===== src/rtl/fetch_unit_if.sv =====
// rtl/fetch_unit_if.sv - redirect, instruction-memory and decode-side signals of the fetch unit
interface fetch_unit_if;
  logic        redirect;
  logic [31:0] redirect_pc;
  logic        imem_req;
  logic [31:0] imem_addr;
  logic        imem_gnt;
  logic        imem_rvalid;
  logic [31:0] imem_rdata;
  logic        inst_valid;
  logic [31:0] inst_pc;
  logic [31:0] inst_data;
  logic        inst_ready;

  modport master (
    input  redirect, redirect_pc, imem_gnt, imem_rvalid, imem_rdata, inst_ready,
    output imem_req, imem_addr, inst_valid, inst_pc, inst_data
  );

  modport slave (
    output redirect, redirect_pc, imem_gnt, imem_rvalid, imem_rdata, inst_ready,
    input  imem_req, imem_addr, inst_valid, inst_pc, inst_data
  );
endinterface


===== src/rtl/fetch_unit.sv =====
// rtl/fetch_unit.sv - fetch PC, single-outstanding imem requester and 2-entry instruction buffer
module fetch_unit #(
  parameter logic [31:0] RESET_PC = 32'h0000_0000
) (
  input  logic          clk,
  input  logic          reset,
  fetch_unit_if.master  bus
);

  localparam logic [31:0] RESET_ADDR = {RESET_PC[31:2], 2'b00};

  typedef enum logic [1:0] {IDLE, REQ, WAIT, FLUSH} state_t;

  state_t      state;
  state_t      state_next;
  logic        imem_req_q;
  logic [31:0] fetch_pc;
  logic [31:0] req_pc;
  logic [31:0] fifo_pc   [2];
  logic [31:0] fifo_data [2];
  logic        rd_ptr;
  logic        wr_ptr;
  logic [1:0]  count;
  logic [1:0]  count_next;
  logic        push;
  logic        pop;
  logic        space;

  assign pop        = (count != 2'd0) && bus.inst_ready;
  assign push       = (state == WAIT) && bus.imem_rvalid && !bus.redirect;
  assign count_next = count + {1'b0, push} - {1'b0, pop};
  // A new request is only launched when its response is sure to find a free slot.
  assign space      = (count_next < 2'd2);

  always_comb begin
    state_next = state;
    case (state)
      IDLE:  if (bus.redirect || space) state_next = REQ;
      REQ:   if (bus.imem_gnt) state_next = bus.redirect ? FLUSH : WAIT;
      WAIT: begin
        if (bus.imem_rvalid)   state_next = (bus.redirect || space) ? REQ : IDLE;
        else if (bus.redirect) state_next = FLUSH;
      end
      FLUSH: if (bus.imem_rvalid) state_next = REQ;
      default: state_next = IDLE;
    endcase
  end

  always_ff @(posedge clk or posedge reset) begin
    if (reset) begin
      state      <= IDLE;
      imem_req_q <= 1'b0;
      fetch_pc   <= RESET_ADDR;
      req_pc     <= RESET_ADDR;
      count      <= 2'd0;
      rd_ptr     <= 1'b0;
      wr_ptr     <= 1'b0;
      for (int i = 0; i < 2; i++) begin
        fifo_pc[i]   <= 32'd0;
        fifo_data[i] <= 32'd0;
      end
    end else begin
      state      <= state_next;
      imem_req_q <= (state_next == REQ);
      count      <= count_next;
      if (state == REQ && bus.imem_gnt) begin
        req_pc   <= fetch_pc;
        fetch_pc <= fetch_pc + 32'd4;
      end
      if (push) begin
        fifo_pc[wr_ptr]   <= req_pc;
        fifo_data[wr_ptr] <= bus.imem_rdata;
        wr_ptr            <= ~wr_ptr;
      end
      if (pop) rd_ptr <= ~rd_ptr;
      // Redirect overrides the sequential update and empties the buffer.
      if (bus.redirect) begin
        fetch_pc <= {bus.redirect_pc[31:2], 2'b00};
        count    <= 2'd0;
        rd_ptr   <= 1'b0;
        wr_ptr   <= 1'b0;
      end
    end
  end

  assign bus.imem_req   = imem_req_q;
  assign bus.imem_addr  = fetch_pc;
  assign bus.inst_valid = (count != 2'd0);
  assign bus.inst_pc    = fifo_pc[rd_ptr];
  assign bus.inst_data  = fifo_data[rd_ptr];

endmodule

===== src/flat_wrapper.sv =====
// flat-port wrapper written by rule: the top's interface ports become plain ports
module fetch_unit_flat 
#(
  parameter logic [31:0] RESET_PC = 32'h0000_0000
)
  (clk, reset, bus_redirect, bus_redirect_pc, bus_imem_gnt, bus_imem_rvalid, bus_imem_rdata, bus_inst_ready, bus_imem_req, bus_imem_addr, bus_inst_valid, bus_inst_pc, bus_inst_data);
  fetch_unit_if bus_i ();
  input  logic clk;
  input  logic reset;
  input wire logic [$bits(bus_i.redirect)-1:0] bus_redirect;
  input wire logic [$bits(bus_i.redirect_pc)-1:0] bus_redirect_pc;
  input wire logic [$bits(bus_i.imem_gnt)-1:0] bus_imem_gnt;
  input wire logic [$bits(bus_i.imem_rvalid)-1:0] bus_imem_rvalid;
  input wire logic [$bits(bus_i.imem_rdata)-1:0] bus_imem_rdata;
  input wire logic [$bits(bus_i.inst_ready)-1:0] bus_inst_ready;
  output wire logic [$bits(bus_i.imem_req)-1:0] bus_imem_req;
  output wire logic [$bits(bus_i.imem_addr)-1:0] bus_imem_addr;
  output wire logic [$bits(bus_i.inst_valid)-1:0] bus_inst_valid;
  output wire logic [$bits(bus_i.inst_pc)-1:0] bus_inst_pc;
  output wire logic [$bits(bus_i.inst_data)-1:0] bus_inst_data;
  assign bus_i.redirect = bus_redirect;
  assign bus_i.redirect_pc = bus_redirect_pc;
  assign bus_i.imem_gnt = bus_imem_gnt;
  assign bus_i.imem_rvalid = bus_imem_rvalid;
  assign bus_i.imem_rdata = bus_imem_rdata;
  assign bus_i.inst_ready = bus_inst_ready;
  assign bus_imem_req = bus_i.imem_req;
  assign bus_imem_addr = bus_i.imem_addr;
  assign bus_inst_valid = bus_i.inst_valid;
  assign bus_inst_pc = bus_i.inst_pc;
  assign bus_inst_data = bus_i.inst_data;
  fetch_unit #(.RESET_PC(RESET_PC)) u_core (.clk(clk), .reset(reset), .bus(bus_i));
endmodule

===== config.mk =====
export PLATFORM = ihp-sg13g2
export DESIGN_NAME = fetch_unit_flat
export DESIGN_NICKNAME = d
export VERILOG_FILES = /design/src/rtl/fetch_unit_if.sv /design/src/rtl/fetch_unit.sv /design/src/flat_wrapper.sv
export SDC_FILE = /design/constraint.sdc
export NUM_CORES = 1
export LEC_CHECK = 0
export ABC_AREA = 1
export ABC_CLOCK_PERIOD_IN_PS = 12300
export BUFFER_PORTS_ARGS = -buffer_cell sg13g2_buf_2
export CORE_UTILIZATION = 60
export CTS_CLUSTER_SIZE = 5
export DETAILED_ROUTE_END_ITERATION = 16
export PLACE_DENSITY_LB_ADDON = 0.15
export SETUP_SLACK_MARGIN = 0.15
export SLEW_MARGIN = 5
export SYNTH_ARGS = -nofsm -noshare
export SYNTH_HDL_FRONTEND = slang
export SYNTH_SLANG_ARGS = --single-unit

===== constraint.sdc =====
create_clock -name clk -period 12.3 [get_ports clk]
set_input_delay 3.69 -clock clk [delete_from_list [all_inputs] [get_ports clk]]
set_output_delay 3.69 -clock clk [all_outputs]
set_load 0.03 [all_outputs]

==> results of run 1 <==
==> cell usage in the layout (no fill, tap or decap) <==
master,netlist,final
nand2_1,196,196
dfrbpq_1,191,191
o21ai_1,173,173
buf_2,0,161
buf_1,55,98
inv_1,91,92
mux2_1,62,62
buf_8,1,33
a22oi_1,26,26
nand3_1,21,21
buf_16,0,16
nor2_1,15,15
a21oi_1,11,11
xnor2_1,9,9
nor3_2,5,5
nand4_1,5,5
nand2b_1,4,4
nand3b_1,4,4
tielo,1,4
inv_2,1,1
nor3_1,1,1
nor2b_1,1,1
and2_1,1,1
a21o_1,1,1
==> worst max-delay path: cells and delay by family, from the launching register on <==
kind | cells | cell delay [ns]
multiplexers | 1 | 0.24
flip-flops | 1 | 0.29
buffers and inverters | 4 | 0.86
==> sequential cells by signal, summed over array words and instances, names as in the netlist <==
name / flops
u_core.fifo_data: 64
u_core.fifo_pc: 60
u_core.bus.imem_addr: 30
u_core.req_pc: 30
u_core.count: 2
u_core.state: 2
u_core.bus.imem_req: 1
u_core.rd_ptr: 1
u_core.wr_ptr: 1
==> where the power goes <==
group | internal, mW | switching (mW)
sequential | 0.979 | 0.0374
combinational | 0.101 | 0.167
clock | 0.386 | 0.184
==> layout make-up <==
class / count / area, um2 / share of cell area, %
timing repair buffer: 259 / 2170 / 11.6
sequential: 191 / 9360 / 49.9
clock inverter: 1 / 5.44 / 0.0290
inverter: 92 / 503 / 2.68
multi-input combinational: 535 / 5190 / 27.7
tie: 4 / 29.0 / 0.155
clock buffer: 49 / 1500 / 8.02
==> worst max-delay path by stage <==
stage | from | to | slack, ns | cells past startpoint
final | u_core.rd_ptr | bus_inst_pc[14] | 6.84 | 5
after global routing | u_core.rd_ptr | bus_inst_pc[14] | 6.70 | 5
after CTS | u_core.rd_ptr | bus_inst_pc[14] | 6.79 | 5
after detailed placement | bus_imem_rvalid | u_core.fifo_data[25] | 6.80 | 10
after global placement | bus_imem_rvalid | u_core.fifo_data[25] | 6.84 | 10
after floorplan | reset | u_core.bus.imem_addr[10] | 5.16 | 1
==> Yosys cell counts (all sizes together) <==
cell type | instances | area [um2]
nand3 | 21 | 191
xnor2 | 9 | 131
mux2 | 62 | 1120
a21oi | 11 | 99.8
nor2b | 1 | 9.07
nand4 | 5 | 54.4
a21o | 1 | 12.7
and2 | 1 | 9.07
nor3 | 6 | 90.7
a22oi | 26 | 282
dfrbpq | 191 | 9360
buf | 58 | 452
o21ai | 173 | 1570
tielo | 1 | 7.26
inv | 92 | 503
nand2 | 196 | 1420
nor2 | 15 | 109
nand3b | 4 | 50.8
nand2b | 4 | 36.3
==> metal layers <==
metal	vias to the layer above	wire length, um
Metal5	-	17
Metal1	3553	-
Metal3	83	13100
Metal4	3	395
Metal2	2988	14100
==> cells by family (layout without fill, tap and decap cells) <==
logic type	count (synthesis)	count (layout)	synth area share, %
and+or+nand+nor	253	253	12.7
AOI/OAI and AO/OA	211	211	12.7
DFF	191	191	60.3
buffers and inverters	150	401	6.15
muxes	62	62	7.25
xor gates and xnor gates	9	9	0.842
other	1	4	0.0468
==> through the flow <==
step | std cells | instance area (um2) | total power, mW | utilization [%] | hold slack [ns]
6_report | 1131 | 18800 | 1.85 | 73.7 | 0.286
2_1_floorplan | 880 | 15500 | 1.20 | - | 0.268
4_1_cts | 1131 | 18800 | 1.86 | 73.7 | 0.290
3_5_place_dp | 1081 | 17300 | 1.29 | 67.8 | 0.281
3_3_place_gp | 1081 | 17300 | 1.29 | 67.8 | 0.276
5_1_grt | 1131 | 18800 | 1.92 | 73.7 | 0.300
==> results_dict.tcl, run 1 <==
set metrics [dict create \
    status "complete, but fails checks" \
    violations "fanout limit" \
    hold_viol_final 0 \
    r2r_end "u_core.bus.imem_addr[31]" \
    clkTransAtPathRegs_ns 0.03 \
    slew-limit-headroom_pct 86.5 \
    pre_cts_ws_ns 6.80 \
    taps 0 \
    drtIter0Drc 368 \
    grt_overflow_total 0 \
    busiest_layer "Metal2" \
    rsz0062_at_grt "false" \
    finalCritPeriodShare_pct 44.4 \
    ant_nets 0 \
    antenna_found_initial 0 \
    crit_type "flop to output pin" \
    crit_path_start_kind "flop" \
    drv_fanout 1 \
    worstHoldEndpoint "u_core.fifo_pc[62]" \
    row_count 42 \
    rr_startpoint "u_core.bus.imem_addr[2]" \
    ys_ff_latch 191 \
    path_cells "buf_1 > buf_1 > buf_1 > mux2_1 > buf_2" \
    area_growth_pct 21.0 \
    holdPathStages 2 \
    worstMarginPinSlew_ns 0.339 \
    dp_hpwl_mm 20.8 \
    vias 6627 \
    setup_ws_ns 6.84 \
    finalNetCount 1202 \
    firstDrtPassIters 5 \
    die_h_um 196 \
    insertion_delay_ns 0.37 \
    power.density_nw_per_um2 98.8 \
    critPathMostFrequentCell "buf_1" \
    worst_path_max_delay_cell "dfrbpq_1" \
    ff2ff_setup_slack_ns 9.21 \
    coreArea_um2 25500 \
    grt_pass1_wl_mm 43.8 \
    ir_drop_mv 1.89 \
    cp_slowest_stage_delay_ns 0.29 \
    min-delay-start "u_core.fifo_pc[62]" \
    synth_cell_types 23 \
    r2r_cells 14 \
    root_buffer "buf_8" \
    vias_per_cell 5.86 \
    min_path_type "flop to flop" \
    worstPathArrival_ns 1.77 \
    routed_wirelength_mm 27.6 \
    fmax_ghz 0.183 \
    gp_congestion 0.582 \
    synth_area_per_cell_um2 17.7 \
    antenna_cells 0 \
    die-area_um2 38300 \
    drive_gt1_share_pct 19.1 \
    leakage_nw 550 \
    boundaryPins 168 \
    grt.total_usage_pct 9.71 \
    ys_seq_area_share_pct 60.3 \
    period_needed_ns 5.46 \
    fin_setup_tns_ns 0 \
    clock-sinks 191 \
    finClkSkew_ns 0.00488 \
    syn-cell-area_um2 15500 \
    setup_viol 0 \
    ctsHoldBuffers 0 \
    worstPathMaxFanout 8 \
    worst_ep_required_time_ns 8.61 \
    post_cts_resized 0 \
    die_x_um 196 \
    metal2_usage_pct 23.4 \
    max-cap-violations 0 \
    grt_pass1_vias 6911 \
    nFillCells 1109 \
    ys_warn_count 1 \
    routedWlPerCell_um 24.4 \
    grt_max_degree 17 \
    slew_violations 0 \
    drc 0 \
    portBuffers 161 \
    cts_tree "built" \
    use_metal4_pct 0 \
    netlist_instances 877 \
    end_kind "output pin" \
    cts_max_path_buffers 3 \
    cts_setup_buffers 0 \
    grt_util_metal3_pct 16.2 \
    start_util_pct 60.9 \
    numCtsBuffers 49 \
    htree_levels 5 \
]
(Power assumes the default switching activity.)
==> inputs of run 2 (changes only) <==
--- a/config.mk
+++ b/config.mk
@@ -5,10 +5,10 @@
 export SDC_FILE = /design/constraint.sdc
 export NUM_CORES = 1
 export LEC_CHECK = 0
-export ABC_AREA = 1
-export ABC_CLOCK_PERIOD_IN_PS = 12300
+export ABC_AREA = 0
+export ABC_CLOCK_PERIOD_IN_PS = 4600
 export BUFFER_PORTS_ARGS = -buffer_cell sg13g2_buf_2
-export CORE_UTILIZATION = 60
+export CORE_UTILIZATION = 50
 export CTS_CLUSTER_SIZE = 5
 export DETAILED_ROUTE_END_ITERATION = 16
 export PLACE_DENSITY_LB_ADDON = 0.15
==> constraint.sdc (replaced) <==
create_clock -name clk -period 4.6 [get_ports clk]
set_input_delay 1.38 -clock clk [delete_from_list [all_inputs] [get_ports clk]]
set_output_delay 1.38 -clock clk [all_outputs]
set_load 0.03 [all_outputs]
==> run 2 against run 1 <==
The flow still finishes with violations (fanout limit). Synthesized cell count down 26%. Sequential cell count unchanged. Clock-buffer cell count unchanged. Worst setup slack worse by 5.1 ns. Cell area down 0.25%. Core utilization down 12 points. Via count down 14%. Sequential power rose to 2.7 times the previous value. Area after synthesis up 0.23%. Non-clock buffer count down 17. Largest power group unchanged.
==> results_dict.tcl, run 2 <==
set metrics [dict create \
    status "complete, but fails checks" \
    violations "fanout limit" \
    ctsHoldBuffers 0 \
    leakage_nw 875 \
    regMostFlops "u_core.fifo_data" \
    finalPower_mw 4.94 \
    boundaryPins 168 \
    grt_overflow_total 0 \
    synth.top_cell.area_share_pct 60.2 \
    grt_max_degree 17 \
    synth_comb_area_leader "multiplexers" \
    dp.cells 848 \
    finalCritPeriodShare_pct 62.7 \
    post_cts_resized 0 \
    dpl_cell_area_um2 17200 \
    grt_pass1_wl_mm 44.5 \
    synth_area_leader_cell "dfrbpq_1" \
    synth_commonest_cells "mux2_1, dfrbpq_1, nand2_1" \
    netlist_instances 648 \
    die_x_um 211 \
    layout_commonest_cell "mux2_1" \
    max-cap-violations 0 \
    drtIter0Drc 205 \
    largest_reg_flops 64 \
    worstPathArrival_ns 1.50 \
    antenna_cells 0 \
    pre_cts_ws_ns 1.66 \
    htree_levels 5 \
    rsz0062_at_grt "false" \
    critPathTopFamily "buffers and inverters" \
    syn-cell-area_um2 15500 \
    synth_cell_types 30 \
    drive_gt1_share_pct 23.8 \
    synth_most_common_cell "mux2_1" \
    ys_warn_count 1 \
    root_buffer "buf_8" \
    setup_viol 0 \
    firstDrtPassIters 4 \
    nFillCells 1473 \
    clock-sinks 191 \
    ys.flop_type "dfrbpq_1" \
    start_util_pct 50.9 \
    synthSimpleGateAreaFrac_pct 6.78 \
    row_count 46 \
    grt.total_usage_pct 8.59 \
    worst_ep_required_time_ns 3.22 \
    synth_compound_area_share_pct 2.87 \
    numCtsBuffers 49 \
    fmax_ghz 0.347 \
    slew-limit-headroom_pct 84.0 \
    worst_path_max_delay_cell "buf_1" \
    reg.largest.list "u_core.fifo_data x64, u_core.fifo_pc x60" \
    slew_violations 0 \
    most-common-layout-cells "mux2_1, dfrbpq_1, buf_2, buf_1, nand2_1" \
    cts_tree "built" \
    synthXorXnorAreaFrac_pct 2.52 \
    ys_ff_latch 191 \
    finClkSkew_ns 0.00410 \
    vias 5721 \
    coreArea_um2 30500 \
    routed_wirelength_mm 28.4 \
    finalNetCount 969 \
    drc 0 \
    period_needed_ns 2.88 \
    cts_max_path_buffers 3 \
    taps 0 \
    fin_cells 898 \
    portBuffers 161 \
    power.density_nw_per_um2 264 \
    die-area_um2 44700 \
    synth_area_per_cell_um2 24.0 \
    vias_per_cell 6.37 \
    path_cells "buf_1 > buf_1 > mux2_1 > buf_2" \
    ir_drop_mv 2.30 \
    fin_setup_tns_ns 0 \
    gp_congestion 0.550 \
    ys_seq_area_share_pct 60.2 \
    clkTransAtPathRegs_ns 0.03 \
    antenna_found_initial 0 \
    min_path_type "flop to flop" \
    worstMarginPinSlew_ns 0.400 \
    insertion_delay_ns 0.37 \
    hold_viol_final 0 \
    cp_slowest_stage_delay_ns 0.29 \
    crit_path_start_kind "flop" \
    routedWlPerCell_um 31.7 \
    cts_setup_buffers 0 \
    synthMuxAreaShare_pct 24.6 \
    crit_buf_inv 3 \
    fin_area_um2 18700 \
    ant_nets 0 \
    crit_type "flop to output pin" \
    die_h_um 211 \
    dp_hpwl_mm 21.7 \
    grt_pass1_vias 6433 \
    worstPathMaxFanout 8 \
    end_kind "output pin" \
    critPathMostFrequentCell "buf_1" \
    drv_fanout 1 \
    setup_ws_ns 1.72 \
    area_growth_pct 20.4 \
    synth_area_leaders "dfrbpq_1, mux2_1, o21ai_1" \
]
run 2: where the power goes:
group / switching [mW] / internal [mW]
sequential: 0.125 / 2.62
clock: 0.491 / 1.03
combinational: 0.359 / 0.318
total: 0.976 / 3.97
run 2: cells by family (layout without fill, tap and decap cells):
logic type      Yosys count  after routing
compound gates           47             47
xor+xnor                 27             27
buf+inv                  54            301
flops                   191            191
mux                     211            211
other cells               1              4
simple gates            117            117
run 2: metrics by stage:
step	hold WS, ns	utilization (%)
finish	0.301	61.3
global route	0.319	61.3
CTS	0.302	61.3
detailed placement	0.295	56.3
global placement	0.285	56.3
floorplan	0.273	-
run 2: final timing paths:
path | startpoint | endpoint | slack, ns | depth (start not counted)
max reg2reg | u_core.bus.imem_addr[4] | u_core.bus.imem_addr[29] | 2.87 | 7
min in group asynchronous | reset | u_core.fifo_data[56] | 1.29 | 2
min reg2reg | u_core.req_pc[26] | u_core.req_pc[26] | 0.30 | 2
max in group asynchronous | reset | u_core.fifo_pc[40] | 2.34 | 6
min | u_core.req_pc[26] | u_core.req_pc[26] | 0.30 | 2
max | u_core.rd_ptr | bus_inst_pc[20] | 1.72 | 4
run 2: layout make-up:
class                           count  area, um2  area share [%]
Sequential cell                   191       9360            50.0
Multi-Input combinational cell    402       5720            30.6
Timing Repair Buffer              242       2050            10.9
Clock buffer                       49       1500            8.04
Inverter                            9       50.8           0.271
Tie cell                            4       29.0           0.155
Clock inverter                      1       5.44          0.0291
run 2: worst reg2reg max path, stage delays in order (launching register included):
cell and delay (ns):
dfrbpq_1 0.24, nand4_1 0.21, nor3_2 0.18, buf_1 0.24, buf_1 0.19, nand3_1 0.27
o21ai_1 0.16, nand3_1 0.10
run 2: layer usage:
| metal | wire, um | track usage (%) | vias to the layer above |
|---|---|---|---|
| Metal5 | 0 | 0 | - |
| Metal4 | 364 | 0.0297 | 0 |
| Metal3 | 13300 | 14.4 | 68 |
| Metal2 | 14800 | 20.6 | 2702 |
| Metal1 | - | - | 2951 |
